[src/rtl/write_burst_submodule.sv]
// Burst write engine: fetches one data word per beat from the supermodule, then issues
// independent AW/W handshakes and waits for the B response. Repeats until len beats are done or an error aborts the burst.
module write_burst_submodule #(
   parameter int ADDR_WDTH    = 4,
   parameter int DATA_WDTH    = 32,
   parameter int RESP_WDTH    = 1,
   parameter int LEN_WDTH     = 4,
   parameter int ADDR_STEP    = 1,
   parameter int ABORT_ON_ERR = 1
) (
   input  logic                 clk,
   input  logic                 rst,
   output logic                 aw_valid,
   input  logic                 aw_ready,
   output logic [ADDR_WDTH-1:0] aw_address,
   output logic                 w_valid,
   input  logic                 w_ready,
   output logic [DATA_WDTH-1:0] w_data,
   input  logic                 b_valid,
   output logic                 b_ready,
   input  logic [RESP_WDTH-1:0] b_resp,
   input  logic                 start,
   input  logic [ADDR_WDTH-1:0] addr,
   input  logic [LEN_WDTH-1:0]  len,
   input  logic                 data_valid,
   output logic                 data_ready,
   input  logic [DATA_WDTH-1:0] data,
   output logic                 busy,
   output logic                 done,
   output logic [RESP_WDTH-1:0] resp,
   output logic                 err,
   output logic [LEN_WDTH-1:0]  beats_written
);

   typedef enum logic [2:0] {
      IDLE   = 3'd0,
      FETCH  = 3'd1,
      SEND   = 3'd2,
      WAIT_B = 3'd3,
      FINISH = 3'd4
   } state_t;

   localparam logic [ADDR_WDTH-1:0] ADDR_INC = ADDR_WDTH'(ADDR_STEP);

   state_t                state_q, state_d;
   logic [ADDR_WDTH-1:0]  aw_address_q, aw_address_d;
   logic [DATA_WDTH-1:0]  w_data_q, w_data_d;
   logic [LEN_WDTH-1:0]   remaining_q, remaining_d;
   logic [LEN_WDTH-1:0]   beats_q, beats_d;
   logic [RESP_WDTH-1:0]  resp_q, resp_d;
   logic                  err_q, err_d;
   logic                  aw_done_q, aw_done_d;
   logic                  w_done_q, w_done_d;

   always_ff @(posedge clk or posedge rst) begin
      if (rst) begin
         state_q      <= IDLE;
         aw_address_q <= '0;
         w_data_q     <= '0;
         remaining_q  <= '0;
         beats_q      <= '0;
         resp_q       <= '0;
         err_q        <= 1'b0;
         aw_done_q    <= 1'b0;
         w_done_q     <= 1'b0;
      end else begin
         state_q      <= state_d;
         aw_address_q <= aw_address_d;
         w_data_q     <= w_data_d;
         remaining_q  <= remaining_d;
         beats_q      <= beats_d;
         resp_q       <= resp_d;
         err_q        <= err_d;
         aw_done_q    <= aw_done_d;
         w_done_q     <= w_done_d;
      end
   end

   always_comb begin
      state_d      = state_q;
      aw_address_d = aw_address_q;
      w_data_d     = w_data_q;
      remaining_d  = remaining_q;
      beats_d      = beats_q;
      resp_d       = resp_q;
      err_d        = err_q;
      aw_done_d    = aw_done_q;
      w_done_d     = w_done_q;

      case (state_q)
         IDLE: begin
            if (start) begin
               beats_d = '0;
               err_d   = 1'b0;
               resp_d  = '0;
               if (len != '0) begin
                  aw_address_d = addr;
                  remaining_d  = len;
                  state_d      = FETCH;
               end else begin
                  state_d = FINISH;
               end
            end
         end
         FETCH: begin
            if (data_valid) begin
               w_data_d  = data;
               aw_done_d = 1'b0;
               w_done_d  = 1'b0;
               state_d   = SEND;
            end
         end
         SEND: begin
            // The two channels complete independently; leave once both flags are set.
            if (aw_valid && aw_ready) aw_done_d = 1'b1;
            if (w_valid && w_ready)   w_done_d  = 1'b1;
            if (aw_done_d && w_done_d) state_d = WAIT_B;
         end
         WAIT_B: begin
            if (b_valid) begin
               beats_d     = beats_q + LEN_WDTH'(1);
               remaining_d = remaining_q - LEN_WDTH'(1);
               if ((b_resp != '0) && !err_q) begin
                  resp_d = b_resp;
                  err_d  = 1'b1;
               end
               if (((b_resp != '0) && (ABORT_ON_ERR != 0)) || (remaining_q == LEN_WDTH'(1))) begin
                  state_d = FINISH;
               end else begin
                  aw_address_d = aw_address_q + ADDR_INC;
                  state_d      = FETCH;
               end
            end
         end
         FINISH:  state_d = IDLE;
         default: state_d = IDLE;
      endcase
   end

   assign aw_valid      = (state_q == SEND) && !aw_done_q;
   assign w_valid       = (state_q == SEND) && !w_done_q;
   assign b_ready       = (state_q == WAIT_B);
   assign data_ready    = (state_q == FETCH);
   assign busy          = (state_q != IDLE);
   assign done          = (state_q == FINISH);
   assign aw_address    = aw_address_q;
   assign w_data        = w_data_q;
   assign resp          = resp_q;
   assign err           = err_q;
   assign beats_written = beats_q;

endmodule

[config.mk]
export PLATFORM = ihp-sg13g2
export DESIGN_NAME = write_burst_submodule
export DESIGN_NICKNAME = d
export VERILOG_FILES = /design/src/rtl/write_burst_submodule.sv
export SDC_FILE = /design/constraint.sdc
export NUM_CORES = 1
export LEC_CHECK = 0
export CORE_MARGIN = 20
export CORE_UTILIZATION = 60
export DETAILED_ROUTE_END_ITERATION = 16
export DONT_BUFFER_PORTS = 1
export PLACE_DENSITY = 0.91
export SKIP_LAST_GASP = 1
export SLEW_MARGIN = 20
export SYNTH_ARGS = -nofsm -noshare
export SYNTH_HDL_FRONTEND = slang
export SYNTH_SLANG_ARGS = --single-unit
[constraint.sdc]
create_clock -name clk -period 2.4 [get_ports clk]
set_input_delay 0.24 -clock clk [delete_from_list [all_inputs] [get_ports clk]]
set_output_delay 0.24 -clock clk [all_outputs]
set_load 0.005 [all_outputs]
## Yosys cells after proc, flatten, opt, wreduce, memory -nomap -nowiden

Index checks and enable logic that the tools add are counted.

- Muxes and demuxes: 33
- Reduce and logical (&&, ||, !) cells: 22
- Eq/ne operators: 12
- Add/sub/neg operators: 3

Operators by type and width:

| kind | count |
|---|---|
| 4-bit 2-to-1 mux | 9 |
| 4-bit one-hot mux with 2 select lines | 3 |
| 3-bit 2-to-1 mux | 6 |
| 2-bit != test, second input constant | 6 |
| 3-bit one-hot mux with 4 select lines | 1 |
| 4-bit AND reduction | 3 |
| 1-bit 2-to-1 mux | 10 |
| 4-bit by 1-bit adder with 4-bit output, second input constant | 2 |
| 1-bit one-hot mux with 2 select lines | 4 |
| 3-bit by 2-bit == test with 1-bit output, second input constant | 2 |
| 1-bit logical AND | 6 |
| 5-bit AND reduction | 1 |
| 4-bit by 1-bit == test with 1-bit output, second input constant | 1 |
| 2-bit AND reduction | 2 |
| 2-bit nonzero test | 2 |
| 4-bit nonzero test | 1 |
| 4-bit by 1-bit subtractor with 4-bit output, second input constant | 1 |
| 3-bit by 1-bit == test with 1-bit output, second input constant | 1 |
| 3-bit == test, second input constant | 1 |
| 1-bit zero test | 3 |
| 3-bit zero test | 1 |
| 3-bit AND reduction | 1 |
| 3-bit nonzero test | 1 |
| 2-bit by 1-bit != test with 1-bit output, second input constant | 1 |
| 1-bit logical OR | 1 |

- Input bits: 48
- Logic and storage cells: 79
- Bits in registers: 51
- Output and inout bits: 48

## Logic depth before layout (Yosys ltp)

- Depth after elaboration: 8
- Gate-level depth with buffers: 8
- Mapped depth without buffers: 6

## Worst setup path before layout

No wires, ideal clock.

- Path type: register -> register
- Start point: register state_q[1]
- End point: register w_data_q[0] (netlist: w_data[0])
- Stages on the path, launching flop included: 6
- Clock period less this slack: 0.989 ns
- Path buffers: 2
- Library setup time: 0.122 ns
- Path slack: 1.411 ns
- Arrival time: 0.867 ns
- Data required time: 2.278 ns
- Path through: dfrbpq_1 -> buf_8 -> nand2b_2 -> nor2_2 -> buf_8 -> mux2_1

- Cells in the longest elaborated chain, start to end: 2

Ends and longest elaborated chain:

| element | line | RTL |
|---|---|---|
| from (decl) | 45 | `state_t state_q, state_d;` |
| from (signal assigned) | 67 | `state_q <= state_d;` |
| 3-bit by 1-bit == test with 1-bit output | 90 | `case (state_q)` |
| 2-bit AND reduction (no source line) | n/a |  |
| to (signal assigned) | 69 | `w_data_q <= w_data_d;` |
| to (decl) | 47 | `logic [DATA_WDTH-1:0] w_data_q, w_data_d;` |

Every way passes these cells.
A chain may end at the register's enable or synchronous reset.

## Worst setup path after layout

- Start point: register state_q[1]
- End point: register w_data_q[28] (netlist: w_data[28])

Same word-level chain as after synthesis.

==> summary by stage <==
Setup path
The critical path is of the reg -> reg type. The largest single stage delay on the critical path is 250 ps. STA classifies the critical path startpoint as a register. In this run the critical register-to-register path is launched from state_q[1].

The arrival time of data at the critical path endpoint is 1500 ps. The number of buffer and inverter stages on the critical path is 2. The signal on the critical path passes through nand2b_2 > nor2_2 > buf_1 > buf_1 > mux2_1. On the critical path, the stage with the largest delay is an instance of sg13g2_buf_1. On the critical path the largest part of the delay comes from buffers and inverters. The category of the worst setup path capture point is a register. The startpoint of the worst setup timing path is state_q[1]. For the worst setup path, the data required time is 2510 ps. Along the worst path, the maximum fanout reaches 8. The cell repeated most along the worst path is sg13g2_buf_1.

GRT
The via count of the first global-routing pass was 1592. The first global-routing pass estimated 11.9 mm of wire. The number of antenna violations at the first check in global routing is 0. In the global route stage, overall resource usage came out at 0.0715. Entering global routing, the biggest net connects 9 pins. The remaining global-route overflow is 0.

Layout
After filler insertion, the fill cell instance count of the layout stands at 285. Summing all multi-input logic gate instances after layout gives 1560 um^2. The layout net count is 271. The final cell count without fillers is 226. The register area is 2500 um^2. The relative area change from synthesis to final layout is 2.71%. Leaving out fill and tap cells, the most frequent cell in the layout is sg13g2_dfrbpq_1. The share of cells above drive strength 1 is 0.0752. In the layout the commonest cells are 51 x sg13g2_dfrbpq_1, 33 x sg13g2_mux2_1, 27 x sg13g2_o21ai_1, 18 x sg13g2_buf_1. The number of antenna diodes in the final layout is 0.

Timing
Setup repair after global routing left no endpoint under its margin. The tightest slew margin relative to the limit is 0.889. At the pin with the least slew margin, the transition time is 278 ps.

The final cycle utilization of the critical path is 0.577. The max-fanout violation count came to 0. The final setup skew is 4.67 ps. The final hold violation count is 0. The tightest hold margin is 137 ps. Setup violations remaining at the end of the flow were counted as 0.

The number of pins exceeding their max-slew limit in the final report is 0. The timing-limited maximum frequency is 0.722 GHz. The setup TNS after final layout is 0 ps. The clock period minus final worst setup slack is 1390 ps.

Hold path
The type of the worst min-delay path is in -> reg. The worst hold path begins at data[23].

Drt
The ratio of routed vias to standard cells is 7.03. The total via count after detailed routing is 1589. The routed wire length is 8.05 mm. The number of nets still failing antenna checks after routing is 0. The iteration-0 DRC count of the detailed router is 121. The first detailed-routing pass took 4 iterations. Dividing the detail-routed wire length by the instance count gives 35.6 um. After detailed routing, the number of remaining DRC violations is 0.

Placed design
The final weighted congestion of routability-driven global placement is 0.578. The total of buffers placed on input and output ports is 0. After detailed placement, the design holds a cell count of 212.

Summed over all nets, the half-perimeter wirelength after detailed placement is 6.58 mm.

Floorplanning
The design received a total of 0 well taps at floorplan. 96 I/O pins were placed. Measured along the x axis, the die boundary spans 124 um. Row generation in the floorplan step produced 21 rows. The full die area is 15500 um^2.

The core region is 6670 um^2. Measured along the y axis, the die boundary spans 124 um. The initial core utilization is 0.642.

Clock tree
The tree is rooted in a sg13g2_buf_4. The setup fix buffers added after clock tree synthesis is 0. The number of levels in the clock H-tree is 3.

Clock tree synthesis found a total of 51 sinks. The number of buffers inserted during clock tree synthesis is 9. The CTS tree is built. At the later pin of the worst-skew pair, clock insertion delay measures 230 ps. In this run the deepest clock path goes through 2 buffers. The number of hold buffers added after CTS was 0. After clock tree synthesis, the clock-pin slew on the worst setup and hold paths is 50 ps.

The total of cells resized after clock tree synthesis is 0.

Logic synthesis
Counting flops and latches in the post-synthesis netlist gives 51. The average instance in the mapped netlist occupies 21.1 um^2. For this run, the number of Yosys warnings is 1. The mapped netlist covers 4280 um^2. The commonest register cell after synthesis is sg13g2_dfrbpq_1.

The sequential share of the synthesized area is 0.584. The net count after synthesis is 251. Counting distinct cell types in the post-synthesis netlist gives 29. Ranked by total cell area, the synthesized netlist is headed by sg13g2_dfrbpq_1 58%, sg13g2_mux2_1 14%, sg13g2_o21ai_1 5.7%. The fraction of post-synthesis cell area in the top cell type by area is 0.584.

The number of cells produced by synthesis is 203. The top cell type by total area after synthesis is sg13g2_dfrbpq_1.

Power and ir drop
Internal power comes to 2190 uW. The clock share of power is 0.109. The power density relative to cell area is 669 nW/um^2. The analysis attributes to net switching a power of 752 uW. Summed over all cells, the static leakage comes to 0.173 uW. The switching fraction of total power is 0.256. The design draws 2940 uW. Of the total power, combinational logic draws 0.235. The share of total power dissipated in sequential elements is 0.655. IR analysis of the VDD net gives a maximum drop of 7.30 mV.

Job
The number of max-cap violations is 0.

Status
The flow ran to the end, and the final reports show no timing, DRC or antenna violations.
[Yosys cell counts (2+ instances only)]
master,number
sg13g2_a21o_1,3
sg13g2_a21oi_1,12
sg13g2_a22oi_1,8
sg13g2_and2_1,5
sg13g2_buf_8,6
sg13g2_dfrbpq_1,51
sg13g2_inv_1,7
sg13g2_mux2_1,33
sg13g2_nand2_1,9
sg13g2_nand2b_1,4
sg13g2_nand3_1,5
sg13g2_nor2_1,12
sg13g2_nor2_2,2
sg13g2_nor2b_1,3
sg13g2_nor2b_2,2
sg13g2_nor3_1,2
sg13g2_o21ai_1,27
[stage by stage]
stage                     area, um^2  setup WS (ps)  utilization
after global placement          4240           1110        0.635
final                           4390           1010        0.659
after floorplan                 4280           1060            -
after detailed placement        4240           1020        0.635
after CTS                       4390            992        0.659
after global routing            4390            913        0.659
[worst register-to-register path, delay by kind of cell, from the launching register on]
kind          cells  stage delay (ps)
buf+inv           2              480
mux               1              230
simple gates      2              330
flops             1              240
[final cells by class]
cell class	count	area share
clock buffer	9	0.0297
sequential	51	0.569
multi-input combinational	135	0.355
inverter	8	0.0103
clock inverter	5	0.00619
timing repair buffer	18	0.0297
[kinds of logic after synthesis]
logic type | synth area share
DFF | 0.584
muxes | 0.140
AOI/OAI and AO/OA | 0.119
buffers and inverters | 0.0509
and+or+nand+nor | 0.106
[per-layer routing]
layer | global-route usage | vias up | routed length [um]
Metal1 | - | 799 | -
Metal2 | 0.169 | 752 | 3880
Metal3 | 0.123 | 38 | 4050
Metal4 | 0 | 0 | 122
Metal5 | 0 | - | 0
[power by group through the flow]
| stage | logic (uW) | clock network (uW) | registers [uW] |
|---|---|---|---|
| final | 692 | 322 | 1930 |
| after floorplan | 640 | 0 | 1850 |
| after detailed placement | 685 | 0 | 1950 |
| after global routing | 769 | 358 | 1970 |
| after CTS | 693 | 329 | 1940 |
| after global placement | 655 | 0 | 1940 |
[sequential cells by signal (all words and copies together) (netlist names)]
name and count:
w_data 32, beats_written 4, aw_done_q 1, aw_address 4, resp 1, w_done_q 1, state_q 3, remaining_q 4
err 1
[final timing paths]
kind | end | slack, ps | cells past startpoint
setup / recovery | w_data[28] | 1010 | 5
hold / removal | w_data[23] | 140 | 1
setup reg to reg | w_data[28] | 1010 | 5
hold reg to reg | resp | 300 | 2
max in group asynchronous | w_data[8] | 1600 | 3
min in group asynchronous | w_data[12] | 260 | 1
(Power assumes the default switching activity.)
